`src/rtl/mat_pkg.sv`:
```
// Shared types, defaults and neighbour geometry for the feature-match engine.
package mat_pkg;

    localparam int IMG_W_DEF    = 160;
    localparam int IMG_H_DEF    = 120;
    localparam int ADDR_W_DEF   = 15;
    localparam int PIX_W_DEF    = 8;
    localparam int DB_DEPTH_DEF = 36;
    localparam int MAX_POS_DEF  = 16;
    localparam int TOL_DEF      = 4;
    localparam int MIN_HIT_DEF  = 6;

    localparam int NBR_COUNT    = 8;

    typedef enum logic [2:0] {
        IDLE,
        FETCH,
        COMPARE,
        RECORD,
        DONE
    } matState_t;

    // Neighbour k as a linear frame-buffer offset: NW, N, NE, W, E, SW, S, SE.
    function automatic int nbrOffset(input int k, input int imgW);
        case (k)
            0:       return -imgW - 1;
            1:       return -imgW;
            2:       return -imgW + 1;
            3:       return -1;
            4:       return 1;
            5:       return imgW - 1;
            6:       return imgW;
            default: return imgW + 1;
        endcase
    endfunction

endpackage

```
`src/rtl/mat_if.sv`:
```
// Job control, frame-buffer / DB read ports and position-store outputs of the engine.
interface mat_if
    import mat_pkg::*;
#(
    parameter int IMG_W    = IMG_W_DEF,
    parameter int IMG_H    = IMG_H_DEF,
    parameter int ADDR_W   = ADDR_W_DEF,
    parameter int PIX_W    = PIX_W_DEF,
    parameter int DB_DEPTH = DB_DEPTH_DEF,
    parameter int MAX_POS  = MAX_POS_DEF
) ();
    localparam int XW  = $clog2(IMG_W);
    localparam int YW  = $clog2(IMG_H);
    localparam int DBW = $clog2(DB_DEPTH);
    localparam int PCW = $clog2(MAX_POS + 1);

    logic                      start;
    logic [XW-1:0]             refX;
    logic [YW-1:0]             refY;
    logic                      isFeature;
    logic                      clear;
    logic [ADDR_W-1:0]         fbAddr;
    logic                      fbRdEn;
    logic [PIX_W-1:0]          fbData;
    logic [DBW-1:0]            dbAddr;
    logic [8*PIX_W-1:0]        dbData;
    logic                      busy;
    logic                      done;
    logic                      matPoint;
    logic                      borderReject;
    logic [MAX_POS*ADDR_W-1:0] position;
    logic [PCW-1:0]            posCount;
    logic                      isMatching;
    logic                      overflow;

    modport master (
        output start, refX, refY, isFeature, clear, fbData, dbData,
        input  fbAddr, fbRdEn, dbAddr, busy, done, matPoint, borderReject,
               position, posCount, isMatching, overflow
    );

    modport slave (
        input  start, refX, refY, isFeature, clear, fbData, dbData,
        output fbAddr, fbRdEn, dbAddr, busy, done, matPoint, borderReject,
               position, posCount, isMatching, overflow
    );

endinterface

```
`src/rtl/mat_cmp.sv`:
```
// Combinational 8-pixel tolerance comparator: counts neighbours within TOL of a DB entry.
module mat_cmp
    import mat_pkg::*;
#(
    parameter int PIX_W   = PIX_W_DEF,
    parameter int TOL     = TOL_DEF,
    parameter int MIN_HIT = MIN_HIT_DEF
) (
    input  logic [8*PIX_W-1:0] adjPix,
    input  logic [8*PIX_W-1:0] dbPix,
    output logic [3:0]         hitCount,
    output logic               match
);
    localparam logic [PIX_W:0] TOL_V = (PIX_W+1)'(TOL);
    localparam logic [3:0]     MIN_V = 4'(MIN_HIT);

    logic [PIX_W:0] a, b, diff;

    // Absolute difference per neighbour, one extra bit so the subtraction never wraps.
    always_comb begin
        hitCount = '0;
        a        = '0;
        b        = '0;
        diff     = '0;
        for (int unsigned k = 0; k < NBR_COUNT; k++) begin
            a    = {1'b0, adjPix[k*PIX_W +: PIX_W]};
            b    = {1'b0, dbPix[k*PIX_W +: PIX_W]};
            diff = (a >= b) ? (a - b) : (b - a);
            if (diff <= TOL_V) begin
                hitCount = hitCount + 4'd1;
            end
        end
        match = (hitCount >= MIN_V);
    end

endmodule

```
`src/rtl/mat_engine.sv`:
```
// Feature-match engine: fetches the 3x3 ring around a reference pixel, scans the
// DB for a tolerant match and records matching feature addresses.
module mat_engine
    import mat_pkg::*;
#(
    parameter int IMG_W    = IMG_W_DEF,
    parameter int IMG_H    = IMG_H_DEF,
    parameter int ADDR_W   = ADDR_W_DEF,
    parameter int PIX_W    = PIX_W_DEF,
    parameter int DB_DEPTH = DB_DEPTH_DEF,
    parameter int MAX_POS  = MAX_POS_DEF,
    parameter int TOL      = TOL_DEF,
    parameter int MIN_HIT  = MIN_HIT_DEF
) (
    input logic  clock,
    input logic  reset,
    mat_if.slave bus
);
    localparam int DBW = $clog2(DB_DEPTH);
    localparam int PCW = $clog2(MAX_POS + 1);
    localparam logic [DBW-1:0] LAST_ENTRY = DBW'(DB_DEPTH - 1);
    localparam logic [DBW-1:0] FIRST_NEXT = (DB_DEPTH > 1) ? DBW'(1) : '0;
    localparam logic [PCW-1:0] FULL_CNT   = PCW'(MAX_POS);

    matState_t          state;
    logic [ADDR_W-1:0]  refAddr, newRefAddr, fbAddrQ;
    logic               isFeatLat, matched, cmpMatch, refOnBorder;
    logic [3:0]         fetchCnt, hitCount;
    logic [8*PIX_W-1:0] adj;
    logic [DBW-1:0]     evalIdx, dbAddrQ;
    logic [ADDR_W-1:0]  slots [MAX_POS];
    logic [PCW-1:0]     posCnt;
    logic               fbRdEnQ, busyQ, doneQ, matPointQ, borderQ, overflowQ;
    logic               unusedHits;

    function automatic logic [ADDR_W-1:0] nbrAddr(input logic [ADDR_W-1:0] base, input int k);
        return ADDR_W'(int'(base) + nbrOffset(k, IMG_W));
    endfunction

    assign newRefAddr  = ADDR_W'(int'(bus.refY) * IMG_W + int'(bus.refX));
    assign refOnBorder = (bus.refX == '0) || (int'(bus.refX) == IMG_W - 1) ||
                         (bus.refY == '0) || (int'(bus.refY) == IMG_H - 1);

    mat_cmp #(.PIX_W(PIX_W), .TOL(TOL), .MIN_HIT(MIN_HIT)) cmp (
        .adjPix   (adj),
        .dbPix    (bus.dbData),
        .hitCount (hitCount),
        .match    (cmpMatch)
    );

    // Hit count is kept on the comparator for debug visibility only.
    assign unusedHits = ^hitCount;

    // Job sequencer: fetch ring, scan DB, record result, pulse done.
    always_ff @(posedge clock or posedge reset) begin
        if (reset) begin
            state     <= IDLE;
            refAddr   <= '0;
            isFeatLat <= 1'b0;
            matched   <= 1'b0;
            fetchCnt  <= '0;
            adj       <= '0;
            evalIdx   <= '0;
            dbAddrQ   <= '0;
            fbAddrQ   <= '0;
            fbRdEnQ   <= 1'b0;
            busyQ     <= 1'b0;
            doneQ     <= 1'b0;
            matPointQ <= 1'b0;
            borderQ   <= 1'b0;
            overflowQ <= 1'b0;
            posCnt    <= '0;
            for (int unsigned i = 0; i < MAX_POS; i++) slots[i] <= '0;
        end else begin
            doneQ <= 1'b0;
            case (state)
                IDLE: begin
                    if (bus.start) begin
                        refAddr   <= newRefAddr;
                        isFeatLat <= bus.isFeature;
                        busyQ     <= 1'b1;
                        matPointQ <= 1'b0;
                        borderQ   <= 1'b0;
                        if (refOnBorder) begin
                            borderQ <= 1'b1;
                            doneQ   <= 1'b1;
                            state   <= DONE;
                        end else begin
                            fbAddrQ  <= nbrAddr(newRefAddr, 0);
                            fbRdEnQ  <= 1'b1;
                            fetchCnt <= '0;
                            dbAddrQ  <= '0;
                            state    <= FETCH;
                        end
                    end
                end
                FETCH: begin
                    if (fetchCnt != '0) begin
                        adj[(int'(fetchCnt) - 1) * PIX_W +: PIX_W] <= bus.fbData;
                    end
                    if (fetchCnt < 4'd7) begin
                        fbAddrQ <= nbrAddr(refAddr, int'(fetchCnt) + 1);
                    end else begin
                        fbRdEnQ <= 1'b0;
                    end
                    fetchCnt <= fetchCnt + 4'd1;
                    if (fetchCnt == 4'd8) begin
                        evalIdx <= '0;
                        dbAddrQ <= FIRST_NEXT;
                        state   <= COMPARE;
                    end
                end
                COMPARE: begin
                    if (cmpMatch || (evalIdx == LAST_ENTRY)) begin
                        matched <= cmpMatch;
                        state   <= RECORD;
                    end else begin
                        evalIdx <= evalIdx + 1'b1;
                        if (dbAddrQ != LAST_ENTRY) dbAddrQ <= dbAddrQ + 1'b1;
                    end
                end
                RECORD: begin
                    if (matched && isFeatLat) begin
                        if (posCnt < FULL_CNT) begin
                            for (int unsigned i = 0; i < MAX_POS; i++) begin
                                if (PCW'(i) == posCnt) slots[i] <= refAddr;
                            end
                            posCnt <= posCnt + 1'b1;
                        end else begin
                            overflowQ <= 1'b1;
                        end
                    end
                    matPointQ <= matched;
                    doneQ     <= 1'b1;
                    state     <= DONE;
                end
                DONE: begin
                    busyQ <= 1'b0;
                    state <= IDLE;
                end
                default: state <= IDLE;
            endcase
            // Placed after the case so a clear overrides any RECORD write in the same cycle.
            if (bus.clear) begin
                posCnt    <= '0;
                overflowQ <= 1'b0;
                for (int unsigned i = 0; i < MAX_POS; i++) slots[i] <= '0;
            end
        end
    end

    // Flatten the position store onto the output bus.
    always_comb begin
        bus.position = '0;
        for (int unsigned i = 0; i < MAX_POS; i++) begin
            bus.position[i*ADDR_W +: ADDR_W] = slots[i];
        end
    end

    assign bus.fbAddr       = fbAddrQ;
    assign bus.fbRdEn       = fbRdEnQ;
    assign bus.dbAddr       = dbAddrQ;
    assign bus.busy         = busyQ;
    assign bus.done         = doneQ;
    assign bus.matPoint     = matPointQ;
    assign bus.borderReject = borderQ;
    assign bus.posCount     = posCnt;
    assign bus.isMatching   = (posCnt != '0);
    assign bus.overflow     = overflowQ;

endmodule

```
`src/flat_wrapper.sv`:
```
// flat-port wrapper written by rule: the top's interface ports become plain ports
module mat_engine_flat import mat_pkg::*;
#(
    parameter int IMG_W    = IMG_W_DEF,
    parameter int IMG_H    = IMG_H_DEF,
    parameter int ADDR_W   = ADDR_W_DEF,
    parameter int PIX_W    = PIX_W_DEF,
    parameter int DB_DEPTH = DB_DEPTH_DEF,
    parameter int MAX_POS  = MAX_POS_DEF,
    parameter int TOL      = TOL_DEF,
    parameter int MIN_HIT  = MIN_HIT_DEF
)
  (clock, reset, bus_start, bus_refX, bus_refY, bus_isFeature, bus_clear, bus_fbData, bus_dbData, bus_fbAddr, bus_fbRdEn, bus_dbAddr, bus_busy, bus_done, bus_matPoint, bus_borderReject, bus_position, bus_posCount, bus_isMatching, bus_overflow);
  mat_if #(.IMG_W(IMG_W), .IMG_H(IMG_H), .ADDR_W(ADDR_W), .PIX_W(PIX_W), .DB_DEPTH(DB_DEPTH), .MAX_POS(MAX_POS)) bus_i ();
  input logic clock;
  input logic reset;
  input wire logic [$bits(bus_i.start)-1:0] bus_start;
  input wire logic [$bits(bus_i.refX)-1:0] bus_refX;
  input wire logic [$bits(bus_i.refY)-1:0] bus_refY;
  input wire logic [$bits(bus_i.isFeature)-1:0] bus_isFeature;
  input wire logic [$bits(bus_i.clear)-1:0] bus_clear;
  input wire logic [$bits(bus_i.fbData)-1:0] bus_fbData;
  input wire logic [$bits(bus_i.dbData)-1:0] bus_dbData;
  output wire logic [$bits(bus_i.fbAddr)-1:0] bus_fbAddr;
  output wire logic [$bits(bus_i.fbRdEn)-1:0] bus_fbRdEn;
  output wire logic [$bits(bus_i.dbAddr)-1:0] bus_dbAddr;
  output wire logic [$bits(bus_i.busy)-1:0] bus_busy;
  output wire logic [$bits(bus_i.done)-1:0] bus_done;
  output wire logic [$bits(bus_i.matPoint)-1:0] bus_matPoint;
  output wire logic [$bits(bus_i.borderReject)-1:0] bus_borderReject;
  output wire logic [$bits(bus_i.position)-1:0] bus_position;
  output wire logic [$bits(bus_i.posCount)-1:0] bus_posCount;
  output wire logic [$bits(bus_i.isMatching)-1:0] bus_isMatching;
  output wire logic [$bits(bus_i.overflow)-1:0] bus_overflow;
  assign bus_i.start = bus_start;
  assign bus_i.refX = bus_refX;
  assign bus_i.refY = bus_refY;
  assign bus_i.isFeature = bus_isFeature;
  assign bus_i.clear = bus_clear;
  assign bus_i.fbData = bus_fbData;
  assign bus_i.dbData = bus_dbData;
  assign bus_fbAddr = bus_i.fbAddr;
  assign bus_fbRdEn = bus_i.fbRdEn;
  assign bus_dbAddr = bus_i.dbAddr;
  assign bus_busy = bus_i.busy;
  assign bus_done = bus_i.done;
  assign bus_matPoint = bus_i.matPoint;
  assign bus_borderReject = bus_i.borderReject;
  assign bus_position = bus_i.position;
  assign bus_posCount = bus_i.posCount;
  assign bus_isMatching = bus_i.isMatching;
  assign bus_overflow = bus_i.overflow;
  mat_engine #(.IMG_W(IMG_W), .IMG_H(IMG_H), .ADDR_W(ADDR_W), .PIX_W(PIX_W), .DB_DEPTH(DB_DEPTH), .MAX_POS(MAX_POS), .TOL(TOL), .MIN_HIT(MIN_HIT)) u_core (.clock(clock), .reset(reset), .bus(bus_i));
endmodule
```
`config.mk`:
```
export PLATFORM = asap7
export DESIGN_NAME = mat_engine_flat
export DESIGN_NICKNAME = d
export VERILOG_FILES = /design/src/rtl/mat_pkg.sv /design/src/rtl/mat_if.sv /design/src/rtl/mat_cmp.sv /design/src/rtl/mat_engine.sv /design/src/flat_wrapper.sv
export SDC_FILE = /design/constraint.sdc
export NUM_CORES = 1
export LEC_CHECK = 0
export BUFFER_PORTS_ARGS = -buffer_cell BUFx2_ASAP7_75t_R
export CAP_MARGIN = 20
export CORE_MARGIN = 0.5
export CORE_UTILIZATION = 35
export CORNER = BC
export DETAILED_ROUTE_END_ITERATION = 6
export GPL_TIMING_DRIVEN = 0
export PLACE_DENSITY = 0.59
export SKIP_CTS_REPAIR_TIMING = 1
export SLEW_MARGIN = 20
export SYNTH_ARGS = -nofsm -noshare
export SYNTH_HDL_FRONTEND = slang
export SYNTH_SLANG_ARGS = --single-unit
```
`constraint.sdc`:
```
# times in ps, capacitances in fF
create_clock -name clock -period 1630 [get_ports clock]
set_clock_uncertainty 10 [all_clocks]
set_input_delay 163 -clock clock [delete_from_list [all_inputs] [get_ports clock]]
set_output_delay 163 -clock clock [all_outputs]
set_load 2 [all_outputs]
```
# Word level (Yosys, flattened, before mapping)
# Index checks and enable logic that the tools add are counted.
dict set report totals {
  output_inout_bits 273
  elab_cells 271
  regBits 366
  inputBits 92
}
dict set report classes {
  eq_ne 39
  addsub 33
  shifts 2
  n_mul 1
  reduce_logical 65
  magnitude_cmp 19
  n_mux 80
}
# op n
set op_table {}
lappend op_table {{2-to-1 mux 240 bit} 4}
lappend op_table {{2-to-1 mux 15 bit} 21}
lappend op_table {{subtractor 8 x 8 -> 9 bit} 16}
lappend op_table {{case mux 15 bit (7 select lines)} 1}
lappend op_table {{equality test 32 x 3 -> 1 bit, second input constant} 3}
lappend op_table {{less-or-equal comparator 9 x 3 -> 1 bit, second input constant} 8}
lappend op_table {{2-to-1 mux 9 bit} 8}
lappend op_table {{AND reduction 4 bit} 18}
lappend op_table {{bitwise mux 64 bit} 1}
lappend op_table {{equality test 32 x 2 -> 1 bit, second input constant} 2}
lappend op_table {{greater-or-equal comparator 8 bit} 8}
lappend op_table {{variable shift 8 x 33 -> 64 bit, first input constant} 1}
lappend op_table {{indexed part select 8 x 33 -> 64 bit} 1}
lappend op_table {{nonzero test 2 bit} 23}
lappend op_table {{2-to-1 mux 6 bit} 7}
lappend op_table {{equality test 4 x 5 -> 1 bit, first input constant} 8}
lappend op_table {{2-to-1 mux 4 bit} 9}
lappend op_table {{negation 32 -> 33 bit} 1}
lappend op_table {{adder 4 x 1 -> 4 bit, second input constant} 8}
lappend op_table {{equality test 32 x 1 -> 1 bit, second input constant} 1}
lappend op_table {{zero test 32 bit} 1}
lappend op_table {{case mux 15 bit (2 select lines)} 1}
lappend op_table {{equality test 3 x 5 -> 1 bit, first input constant} 4}
lappend op_table {{2-to-1 mux 5 bit} 4}
lappend op_table {{42 further kinds} 80}

# Depth between registers and ports, before layout
# Gate-level depths: netlist of the first run.
dict set report depth {
  word_depth 22
  depth_mapped 25
  mapped_depth_nobuf 20
}

# Cells and area by module
# A second synthesis of the first run with hierarchy kept.
dict set report unflattened {
  cells_unflattened 2664
  hier_area_um2 351.101
}
# module seq_area_each_um2 n_inst cells_per_inst area_per_inst_um2
set by_module_without_submodules {}
lappend by_module_without_submodules {mat_engine 138.743 1 1938 273.667}
lappend by_module_without_submodules {mat_cmp 0.000 1 726 77.434}

# Worst setup path before layout of the first run
# OpenSTA, ideal clock, no wires.
dict set report synth_timing {
  path_type {input-to-reg}
  start {input port bus_dbData[19]}
  end {register u_core.dbAddrQ[2] (netlist: u_core.bus.dbAddr[2])}
  slack_ps 909.0
  cell_stages 23
  setup_time_ps 14.9
  required_ps 1605.1
  arrival_ps 696.1
  path_buffers 3
  cell_sequence {XNOR2x2 OR4x1 AND3x1 OA33x2 NAND2x1 BUFx2 AND2x2 OR2x2 XNOR2x2 OR5x1 XOR2x2 XNOR2x2 FAx1 OR3x1 BUFx6f FAx1 OR2x2 INVx1 AO31x2 OR2x2 BUFx6f AND5x1 AO221x1}
}
dict set report synth_via {
  elab_chain_cells 18
  elab_cells_between_ends 20
  classes_between {add/sub (7); order compare (3); eq/ne (1); mux (7); reduce/logical (2)}
}
# item line
set synth_rtl {}
lappend synth_rtl {{start, declared} flat_wrapper.sv:23} ;# input wire logic [$bits(bus_i.dbData)-1:0] bus_dbData;
lappend synth_rtl {{subtractor 8 x 8 -> 9 bit or greater-or-equal comparator 8 bit (tied branches)} mat_cmp.sv:28} ;# diff = (a >= b) ? (a - b) : (b - a);
lappend synth_rtl {{2-to-1 mux 9 bit (*)} mat_cmp.sv:28}
lappend synth_rtl {{less-or-equal comparator 9 x 3 -> 1 bit (*)} mat_cmp.sv:29} ;# if (diff <= TOL_V) begin
lappend synth_rtl {{2-to-1 mux 4 bit (*)} mat_cmp.sv:29}
lappend synth_rtl {{adder 4 x 1 -> 4 bit} mat_cmp.sv:30} ;# hitCount = hitCount + 4'd1;
lappend synth_rtl {{2-to-1 mux 4 bit (*)} mat_cmp.sv:29}
lappend synth_rtl {{adder 4 x 1 -> 4 bit} mat_cmp.sv:30}
lappend synth_rtl {{2-to-1 mux 4 bit (*)} mat_cmp.sv:29}
lappend synth_rtl {{[2 not listed]} n/a}
lappend synth_rtl {{adder 4 x 1 -> 4 bit} mat_cmp.sv:30}
lappend synth_rtl {{2-to-1 mux 4 bit (*)} mat_cmp.sv:29}
lappend synth_rtl {{adder 4 x 1 -> 4 bit} mat_cmp.sv:30}
lappend synth_rtl {{2-to-1 mux 4 bit (*)} mat_cmp.sv:29}
lappend synth_rtl {{greater-or-equal comparator 4 x 3 -> 1 bit (*)} mat_cmp.sv:33} ;# match = (hitCount >= MIN_V);
lappend synth_rtl {{logical OR 1 bit (*)} mat_engine.sv:114} ;# if (cmpMatch || (evalIdx == LAST_ENTRY)) begin
lappend synth_rtl {{!= test 2 bit (no line) (*)} n/a}
lappend synth_rtl {{AND reduction 6 bit (no line) (*)} n/a}
lappend synth_rtl {{end signal, assigned} mat_engine.sv:119} ;# if (dbAddrQ != LAST_ENTRY) dbAddrQ <= dbAddrQ + 1'b1;
lappend synth_rtl {{end, declared} mat_engine.sv:30} ;# logic [DBW-1:0] evalIdx, dbAddrQ;
# Mark *: on every way between the ends. The rest lies on a longest branch, timed or not.
# A chain may end at the register's enable or synchronous reset.

# Worst setup path after layout of the first run
dict set report layout_timing {
  start {input port bus_dbData[19]}
  end {register u_core.evalIdx[1]}
}
dict set report layout_via {
  elab_chain_cells 18
  elab_cells_between_ends 20
  classes_between {add/sub (7); order compare (3); eq/ne (1); mux (7); reduce/logical (2)}
}
# item line
set layout_rtl {}
lappend layout_rtl {{subtractor 8 x 8 -> 9 bit or greater-or-equal comparator 8 bit (tied branches)} mat_cmp.sv:28}
lappend layout_rtl {{2-to-1 mux 9 bit (*)} mat_cmp.sv:28}
lappend layout_rtl {{less-or-equal comparator 9 x 3 -> 1 bit (*)} mat_cmp.sv:29}
lappend layout_rtl {{2-to-1 mux 4 bit (*)} mat_cmp.sv:29}
lappend layout_rtl {{adder 4 x 1 -> 4 bit} mat_cmp.sv:30}
lappend layout_rtl {{2-to-1 mux 4 bit (*)} mat_cmp.sv:29}
lappend layout_rtl {{adder 4 x 1 -> 4 bit} mat_cmp.sv:30}
lappend layout_rtl {{2-to-1 mux 4 bit (*)} mat_cmp.sv:29}
lappend layout_rtl {{[2 not listed]} n/a}
lappend layout_rtl {{adder 4 x 1 -> 4 bit} mat_cmp.sv:30}
lappend layout_rtl {{2-to-1 mux 4 bit (*)} mat_cmp.sv:29}
lappend layout_rtl {{adder 4 x 1 -> 4 bit} mat_cmp.sv:30}
lappend layout_rtl {{2-to-1 mux 4 bit (*)} mat_cmp.sv:29}
lappend layout_rtl {{greater-or-equal comparator 4 x 3 -> 1 bit (*)} mat_cmp.sv:33}
lappend layout_rtl {{logical OR 1 bit (*)} mat_engine.sv:114}
lappend layout_rtl {{!= test 2 bit (no line) (*)} n/a}
lappend layout_rtl {{AND reduction 3 bit (no line) (*)} n/a}
lappend layout_rtl {{end signal, assigned} mat_engine.sv:118} ;# evalIdx <= evalIdx + 1'b1;
lappend layout_rtl {{end, declared} mat_engine.sv:30}
# Marks and branches as above.

==> results.py, run 1 <==
metrics = {
    "floorplanning": {
        "core-area_sq_um": 951,
        "die_h_microns": 32.0,
        "initial_core_util_pct": 35.3,
        "die-area_sq_um": 1020,
        "die_x_microns": 32.0,
        "io_pins": 365,
        "row_count": 114,
    },
    "synth": {
        "yosysSeqAreaShare_pct": 41.4,
        "yosys_register_bits": 366,
        "synthArstFlopShare_pct": 100,
        "netlist_area_sq_um": 335,
        "synth_fa_ha_area_share_pct": 2.65,
        "synth_warnings": 1,
        "synthXorXnorAreaFrac_pct": 6.23,
        "syn_avg_cell_area_sq_um": 0.137,
        "synth_cell_types": 48,
        "yosys.area_share.simple_pct": 13.2,
        "synth_cells": 2439,
        "synth-compound-area-share_pct": 27.9,
        "synth_ff_type": "DFFASRHQNx1",
        "synth_comb_area_leader": "compound AO/OA/AOI/OAI gates",
    },
    "route": {
        "dr.pass1.iters": 4,
        "wl_m3_microns": 4620,
        "via_per_inst": 7.65,
        "detail-route-antenna-nets": 0,
        "wl_microns": 9640,
        "m2Wirelength_microns": 3620,
        "highest_layer": "M6",
        "num_vias": 26700,
        "wire_per_inst_microns": 2.76,
        "drt_iter0_drc": 707,
        "route.detailed.drc": 0,
        "wl_m4_microns": 1060,
    },
    "job": {
        "maxCapViolCount": 0,
    },
    "cts": {
        "cts_tree": "done",
        "htree_levels": 1,
        "cts_sinks": 366,
        "cts-buffers-inserted": 22,
        "insertion_delay_ps": 75,
        "cts-root-buf": "BUFx8",
        "clockBufferDepth": 3,
        "clk_pin_slew_ps": 15,
    },
    "sta": {
        "slew_headroom_pct": 67.2,
        "tns_ps": 0,
        "maxSlewViolCount": 0,
        "fmax_ghz": 1.36,
        "final-hold-violation-count": 0,
        "setup_viol": 0,
        "finalCritPeriodShare_pct": 45.2,
        "worstMarginPinSlew_ps": 105,
        "rsz0062_at_grt": "no",
        "min_period_ps": 736,
    },
    "critical_path": {
        "crit_fanout": 10,
        "slowest_stage": "FAx1",
        "max_stage_delay_ps": 61,
        "critical_path_class": "in -> reg",
        "critPathArrivalTime_ps": 791,
        "required_ps": 1685,
        "end_kind": "flop",
        "worstSetupStartpointType": "input pin",
    },
    "cells_and_area": {
        "diodes": 0,
        "final_cell_mix": "BUFx2 (526), DFFASRHQNx1 (366), TIEHIx1 (366)",
        "synthToLayoutAreaGrowth_pct": 18.4,
        "instances_no_fill": 3490,
        "drive_gt1_share_pct": 41.1,
        "final_common_cell": "BUFx2",
        "fin_nets": 3294,
        "num-fill-cells": 5046,
    },
    "global_route": {
        "grt_usage_pct": 11.0,
        "grt_max_degree": 46,
        "grt_overflow": 0,
        "grt_pass1_vias": 22900,
        "grt_first_pass_wirelength_microns": 13900,
    },
    "pwr": {
        "p_leak_uw": 0.229,
        "power_uw": 1540,
        "ir_drop_mv": 1.48,
        "power.density_nw_per_um2": 3880,
    },
    "placement": {
        "place_inst": 3452,
        "portBuffers": 353,
        "place_hpwl_microns": 7250,
        "gp_congestion": 0.579,
    },
    "run_status": {
        "status": "finished, final reports clean",
    },
    "min_path": {
        "hold_path_class": "reg -> reg",
    },
}
routing by layer:
| metal | global-route usage, % | vias to the layer above |
|---|---|---|
| M1 | - | 9449 |
| M2 | 26.3 | 15200 |
| M3 | 21.7 | 1774 |
| M4 | 3.27 | 293 |
| M5 | 2.38 | 4 |
| M6 | 0 | 0 |
| M7 | 0 | - |
critical path, delay by kind of cell:
family | cells | cell delay (ps)
simple gates | 10 | 237
xor+xnor | 4 | 111
fa+ha+maj | 2 | 106
buf+inv | 6 | 98
compound gates | 3 | 65
power by group:
group / switching (uW) / internal [uW] / leakage (uW)
sequential: 51.9 / 303 / 0.0383
clock: 131 / 133 / 0.00816
combinational: 453 / 468 / 0.182
sequential cells by signal, summed over array words and instances, names as in the netlist, 3 cells and up:
register             count
u_core.state             3
u_core.bus.posCount      5
u_core.refAddr          15
u_core.bus.position    240
u_core.bus.fbAddr       15
u_core.bus.dbAddr        6
u_core.fetchCnt          4
u_core.adj              64
u_core.evalIdx           6
synthesized netlist by cell type (3+ instances only):
cell type	instances	area (sq um)
MAJx2	49	6.43
OR4x1	24	2.45
NAND3x1	3	0.481
BUFx2	169	12.3
AOI211x1	15	2.62
AO21x1	341	29.8
NOR2x1	63	5.51
AOI21x1	36	4.20
AO211x2	5	1.17
AO32x1	10	1.17
AND5x1	6	0.700
XNOR2x2	86	13.8
AOI22x1	5	0.729
AND4x2	5	0.583
FAx1	12	2.45
AOI221x1	7	1.43
BUFx6f	4	0.583
DFFASRHQNx1	366	139
NOR3x1	3	0.481
AND3x1	52	4.55
OR3x1	28	2.45
AO221x1	16	2.33
OR3x2	3	0.306
INVx1	354	15.5
OR5x1	5	0.583
AO22x1	10	1.31
OAI22x1	4	0.583
NAND2x1	123	10.8
AO31x2	5	1.17
AND2x2	74	6.47
OR4x2	3	0.350
OA21x2	92	9.39
AND4x1	16	1.63
OA22x2	7	1.02
OR2x2	80	7.00
XOR2x2	42	6.74
OAI21x1	20	2.33
OA211x2	282	32.9
path summary, 6_finish.rpt:
| kind | end | cells past startpoint | slack, ps | start |
|---|---|---|---|---|
| max reg2reg | u_core.evalIdx[1] | 24 | 942 | u_core.adj[19] |
| max | u_core.evalIdx[1] | 25 | 894 | bus_dbData[19] |
| min reg2reg | u_core.bus.overflow | 1 | 30 | u_core.bus.overflow |
| min in group asynchronous | u_core.bus.position[137] | 2 | 88 | reset |
| min | u_core.bus.overflow | 1 | 30 | u_core.bus.overflow |
| max in group asynchronous | u_core.bus.position[15] | 5 | 1358 | reset |
cells by family after synthesis:
logic type | count (synthesis)
adders and majority gates | 61
and+or+nand+nor | 488
other | 1
xor gates and xnor gates | 130
DFF | 366
buffers and inverters | 531
AOI/OAI and AO/OA | 862
final cells by class:
cell class | count | area [sq um] | share of cell area [%]
well taps | 286 | 8.34 | 2.10
clock inverters | 9 | 1.36 | 0.341
tie cells | 366 | 16.0 | 4.03
inverters | 355 | 15.6 | 3.92
plain buffers | 176 | 13.3 | 3.36
multi-input cells | 1541 | 168 | 42.2
repair buffers | 362 | 28.6 | 7.21
clock buffers | 29 | 7.49 | 1.89
flip-flops and latches | 366 | 139 | 34.9
per-stage QoR:
step / util [%] / hold slack [ps] / setup WS [ps] / instance area (sq um)
3_5_place_dp: 40.8 / 29.8 / 826 / 388
6_report: 41.8 / 29.9 / 894 / 397
2_1_floorplan: - / 27.8 / 756 / 351
4_1_cts: 41.8 / 30.0 / 900 / 397
3_3_place_gp: 40.5 / 29.2 / 497 / 385
5_1_grt: 41.8 / 31.4 / 882 / 397
No activity file was read; power rests on OpenSTA's default activity.
==> run 2: changes to the inputs <==
==> constraint.sdc (replaced) <==
# times in ps, capacitances in fF
create_clock -name clock -period 720 [get_ports clock]
set_clock_uncertainty 10 [all_clocks]
set_input_delay 72 -clock clock [delete_from_list [all_inputs] [get_ports clock]]
set_output_delay 72 -clock clock [all_outputs]
set_load 2 [all_outputs]
==> run 2 against run 1 <==
Effect of this change:
- global-route usage barely moved
- largest cell class unchanged
- highest routed layer unchanged
- cell count about the same
- sequential share of layout area about the same
- total power rose by 130%
- cell area decreased by 0.12%
- die area is the same
- via count up 0.21%
- non-clock buffer count decreased by 2
==> results.py, run 2 (synthesis results as in run 1) <==
metrics = {
    "route": {
        "wl_microns": 9670,
        "num_vias": 26700,
        "dr.pass1.iters": 4,
        "route.detailed.drc": 0,
        "detail-route-antenna-nets": 0,
        "drt_iter0_drc": 593,
        "wire_per_inst_microns": 2.77,
        "via_per_inst": 7.66,
    },
    "cells_and_area": {
        "fin_nets": 3292,
        "final_common_cell": "BUFx2",
        "finalInstanceArea_sq_um": 397,
        "synthToLayoutAreaGrowth_pct": 18.3,
        "diodes": 0,
        "final_cell_mix": "BUFx2 (524), DFFASRHQNx1 (366), TIEHIx1 (366)",
        "num-fill-cells": 4877,
        "drive_gt1_share_pct": 41.1,
        "post-route-util_pct": 41.7,
        "largest_reg_flops": 240,
    },
    "cts": {
        "cts-buffers-inserted": 22,
        "htree_levels": 1,
        "insertion_delay_ps": 75,
        "clk_pin_slew_ps": 14,
        "cts_tree": "done",
        "cts-root-buf": "BUFx8",
        "clockBufferDepth": 3,
        "cts_sinks": 366,
    },
    "placement": {
        "postPlaceCellArea_sq_um": 387,
        "portBuffers": 353,
        "gp_congestion": 0.586,
        "place_hpwl_microns": 7210,
    },
    "sta": {
        "holdWs_ps": 9.39,
        "final-hold-violation-count": 0,
        "maxSlewViolCount": 0,
        "finalCritPeriodShare_pct": 95.3,
        "worstMarginPinSlew_ps": 173,
        "slew_headroom_pct": 45.8,
        "fmax_ghz": 1.46,
        "min_period_ps": 686,
        "rsz0062_at_grt": "no",
        "tns_ps": 0,
        "setup_viol": 0,
    },
    "global_route": {
        "grt_pass1_vias": 23000,
        "grt_overflow": 0,
        "grt_max_degree": 82,
        "grt_first_pass_wirelength_microns": 14000,
        "grt_usage_pct": 11.0,
    },
    "critical_path": {
        "reg2regPathDepth": 24,
        "worstSetupStartpointType": "flop",
        "max_stage_delay_ps": 59,
        "end_kind": "flop",
        "crit_fanout": 10,
        "required_ps": 778,
        "reg2reg_slack_ps": 34,
        "crit_path_cell_trace": "XNOR2x2 -> OR4x1 -> AND3x1 -> OA33x2 -> NAND2x1 -> BUFx2 -> AND2x2 -> OR2x2 -> XNOR2x2 -> OR5x1 -> XOR2x2 -> XNOR2x2 -> FAx1 -> OR3x1 -> BUFx6f -> FAx1 -> OR2x2 -> INVx1 -> AO31x2 -> OR2x2 -> BUFx6f -> BUFx12f -> AOI211x1 -> OR3x2",
        "critPathArrivalTime_ps": 744,
        "critical_path_class": "reg -> reg",
        "slowest_stage": "FAx1",
    },
    "pwr": {
        "combPwrFrac_pct": 59.3,
        "swShare_pct": 41.2,
        "ir_drop_mv": 4.31,
        "pwr-share-clk_pct": 17.9,
        "p_sw_uw": 1450,
        "power_frac_seq_pct": 22.8,
        "p_leak_uw": 0.228,
        "power.density_nw_per_um2": 8860,
        "cell_internal_pwr_uw": 2070,
    },
    "floorplanning": {
        "row_count": 114,
        "die_x_microns": 32.0,
        "die-area_sq_um": 1020,
        "core-area_sq_um": 951,
        "die_h_microns": 32.0,
        "io_pins": 365,
        "initial_core_util_pct": 35.3,
    },
    "min_path": {
        "hold_path_class": "in -> async",
    },
    "job": {
        "maxCapViolCount": 0,
    },
    "run_status": {
        "status": "finished, final reports clean",
    },
}
[run 2: cell types whose count changed in the layout (fill, tap and decap cells not counted)]
| cell | previous run | this run |
|---|---|---|
| INVx6 | 0 | 1 |
| CKINVDCx5p33 | 1 | 0 |
| BUFx12 | 1 | 4 |
| INVx4 | 2 | 3 |
| BUFx2 | 526 | 524 |
| CKINVDCx6p67 | 0 | 1 |
| BUFx16f | 28 | 24 |
[run 2: area by class of cell]
class / instances / area [sq um] / share of cell area, %
Tie cell: 366 / 16.0 / 4.04
Clock buffer: 28 / 7.90 / 1.99
Tap cell: 286 / 8.34 / 2.10
Sequential cell: 366 / 139 / 35.0
Timing Repair Buffer: 360 / 27.5 / 6.93
Multi-Input combinational cell: 1541 / 168 / 42.3
Inverter: 355 / 15.6 / 3.94
Buffer: 176 / 13.3 / 3.36
Clock inverter: 11 / 1.55 / 0.390
[run 2: worst max-delay path, delay by kind of cell, from the launching register on]
kind                     cells  cell delay [ps]
buffers and inverters        5               82
flip-flops                   1               58
XOR/XNOR                     4              115
AND/OR/NAND/NOR             10              237
AO/OA/AOI/OAI                3               64
adder cells (fa/ha/maj)      2              103
[run 2: power groups by stage]
stage                     registers (uW)  logic (uW)  clock network [uW]
final                                803        2080                 629
after global routing                 812        2170                 654
after CTS                            804        2090                 633
after detailed placement             817        2080                   0
after global placement               822        2080                   0
after floorplan                      803        1810                   0
[run 2: final timing paths]
check / startpoint / endpoint
max: u_core.adj[19] / u_core.bus.dbAddr[1]
min: reset / u_core.adj[37]
max reg2reg: u_core.adj[19] / u_core.bus.dbAddr[1]
min reg2reg: u_core.bus.fbAddr[3] / u_core.bus.fbAddr[3]
max in group asynchronous: reset / u_core.bus.position[16]
min in group clock: bus_clear / u_core.bus.overflow
[run 2: metal layers]
layer	global-route usage, %	routed length (microns)	up-vias
M7	0	0	-
M4	3.40	1110	284
M1	-	-	9445
M6	0	1	0
M2	26.0	3590	15200
M3	22.2	4680	1786
M5	2.13	296	2
[run 2: per-stage QoR]
| stage | total power, uW | setup WS [ps] | std cells |
|---|---|---|---|
| finish | 3520 | 33.6 | 3489 |
| global route | 3630 | 9.96 | 3489 |
| CTS | 3520 | 31.8 | 3487 |
| detailed placement | 2900 | 7.86 | 3448 |
| global placement | 2900 | 7.49 | 3443 |
| floorplan | 2610 | 90.0 | 2804 |
==> run 3: changes to the inputs <==
--- a/config.mk
+++ b/config.mk
@@ -13,6 +13,7 @@
 export DETAILED_ROUTE_END_ITERATION = 6
 export GPL_TIMING_DRIVEN = 0
 export PLACE_DENSITY = 0.59
+export REMOVE_ABC_BUFFERS = 1
 export SKIP_CTS_REPAIR_TIMING = 1
 export SLEW_MARGIN = 20
 export SYNTH_ARGS = -nofsm -noshare
==> run 3 against run 2 <==
Effect of this change:
- the run now ends with hold timing unresolved
- non-clock buffer count decreased by 153
- total power fell by 3.2%
- via count decreased by 4.7%
- critical path type unchanged
- critical endpoint is now u_core.bus.dbAddr[2]
==> results.py, run 3 (synthesis results as in run 1) <==
metrics = {
    "route": {
        "detail-route-antenna-nets": 0,
        "m2Wirelength_microns": 3430,
        "dr.pass1.iters": 4,
        "via_per_inst": 7.64,
        "drt_iter0_drc": 712,
        "route.detailed.drc": 0,
        "wl_m3_microns": 4310,
        "wl_microns": 9110,
        "num_vias": 25500,
        "wire_per_inst_microns": 2.73,
        "wl_m4_microns": 1110,
    },
    "pwr": {
        "ir_drop_mv": 3.98,
        "power.density_nw_per_um2": 8790,
        "power_uw": 3400,
        "p_leak_uw": 0.220,
    },
    "cts": {
        "clk_pin_slew_ps": 21,
        "insertion_delay_ps": 74,
        "htree_levels": 1,
        "clockBufferDepth": 3,
        "cts-root-buf": "BUFx8",
        "cts_sinks": 366,
        "cts-buffers-inserted": 22,
        "cts_tree": "done",
    },
    "critical_path": {
        "worstSetupStartpointType": "flop",
        "required_ps": 768,
        "reg2reg_slack_ps": 21,
        "critical_path_class": "reg -> reg",
        "critPathArrivalTime_ps": 747,
        "crit_fanout": 19,
        "end_kind": "flop",
    },
    "cells_and_area": {
        "largest_reg_flops": 240,
        "instances_no_fill": 3336,
        "drive_gt1_share_pct": 38.3,
        "fin_nets": 3139,
        "final_cell_mix": "BUFx2 (366), DFFASRHQNx1 (366), TIEHIx1 (366)",
        "synthToLayoutAreaGrowth_pct": 15.5,
        "diodes": 0,
    },
    "global_route": {
        "grt_usage_pct": 10.4,
        "grt_pass1_vias": 22000,
        "grt_first_pass_wirelength_microns": 13300,
        "grt_overflow": 0,
        "grt_max_degree": 77,
    },
    "sta": {
        "worstMarginPinSlew_ps": 213,
        "setup_viol": 0,
        "slew_headroom_pct": 33.4,
        "maxSlewViolCount": 0,
        "fmax_ghz": 1.43,
        "rsz0062_at_grt": "no",
        "finalCritPeriodShare_pct": 97.0,
        "min_period_ps": 699,
        "final-hold-violation-count": 2,
        "holdWs_ps": -0.632,
    },
    "placement": {
        "place_inst": 3296,
        "gp_congestion": 0.566,
        "portBuffers": 364,
        "place_hpwl_microns": 6280,
    },
    "min_path": {
        "hold_path_class": "in -> async",
    },
    "run_status": {
        "violations": "hold timing",
        "status": "complete, but fails checks",
    },
    "job": {
        "maxCapViolCount": 0,
    },
    "floorplanning": {
        "row_count": 114,
        "die-area_sq_um": 1020,
        "core-area_sq_um": 951,
        "die_h_microns": 32.0,
        "initial_core_util_pct": 35.3,
        "io_pins": 365,
        "die_x_microns": 32.0,
    },
}
==> run 3: cell count changes in the layout (fill, tap and decap cells not counted), sizes merged <==
cell / change
INV: +2
BUF: -155
==> run 3: layout make-up <==
class	instances	area [sq um]
fill	4735	563
inverter	355	15.6
tap	286	8.34
clock buffer	26	7.22
timing repair buffer	383	32.0
sequential	366	139
tie	366	16.0
multi-input combinational	1541	168
clock inverter	13	1.62
==> run 3: per-stage QoR <==
stage | util, % | setup WS (ps) | TNS [ps] | area [sq um]
final | 40.7 | 21.5 | 0 | 387
after global routing | 40.7 | 5.33 | 0 | 387
after detailed placement | 39.8 | 0.200 | 0 | 378
after global placement | 39.2 | -338 | -111348 | 373
after floorplan | - | -63.5 | -23229 | 338
after CTS | 40.7 | 23.0 | 0 | 387
==> run 3: final timing paths <==
| path | start | end | depth (start not counted) |
|---|---|---|---|
| worst min-delay path | reset | u_core.bus.position[98] | 2 |
| max in group asynchronous | reset | u_core.state[2] | 5 |
| worst max-delay path | u_core.adj[19] | u_core.bus.dbAddr[2] | 20 |
| min in group clock | bus_clear | u_core.bus.overflow | 3 |
| worst max register to register | u_core.adj[19] | u_core.bus.dbAddr[2] | 20 |
| worst min register to register | u_core.bus.fbAddr[1] | u_core.bus.fbAddr[1] | 1 |
==> run 3: layer usage <==
layer  track usage [%]  vias to the layer above  part of all wire, %
M6                   0                        0                0.011
M4                4.05                      235                   12
M1                   -                     9142                    -
M7                   0                        -                    0
M2                24.9                    14500                   38
M5                2.01                        2                  2.9
M3                20.1                     1567                   47
==> run 3: power breakdown <==
part	internal (uW)	total, uW	switching [uW]
clock	296	596	301
sequential	684	845	161
combinational	1010	1960	949
total	1990	3400	1410
==> run 3: critical path, cell delays in order (launching register included) <==
cell,delay (ps)
DFFASRHQNx1,58
XNOR2x2,34
OR4x1,31
AND3x1,17
OA33x2,32
NAND2x1,37
XOR2x2,39
NOR2x1,7
AO221x1,23
OR5x1,41
XOR2x2,28
XNOR2x2,28
FAx1,47
OR3x1,40
FAx1,59
OR2x2,25
INVx1,8
AO31x2,19
OR2x2,38
AND5x1,36
AO221x1,17
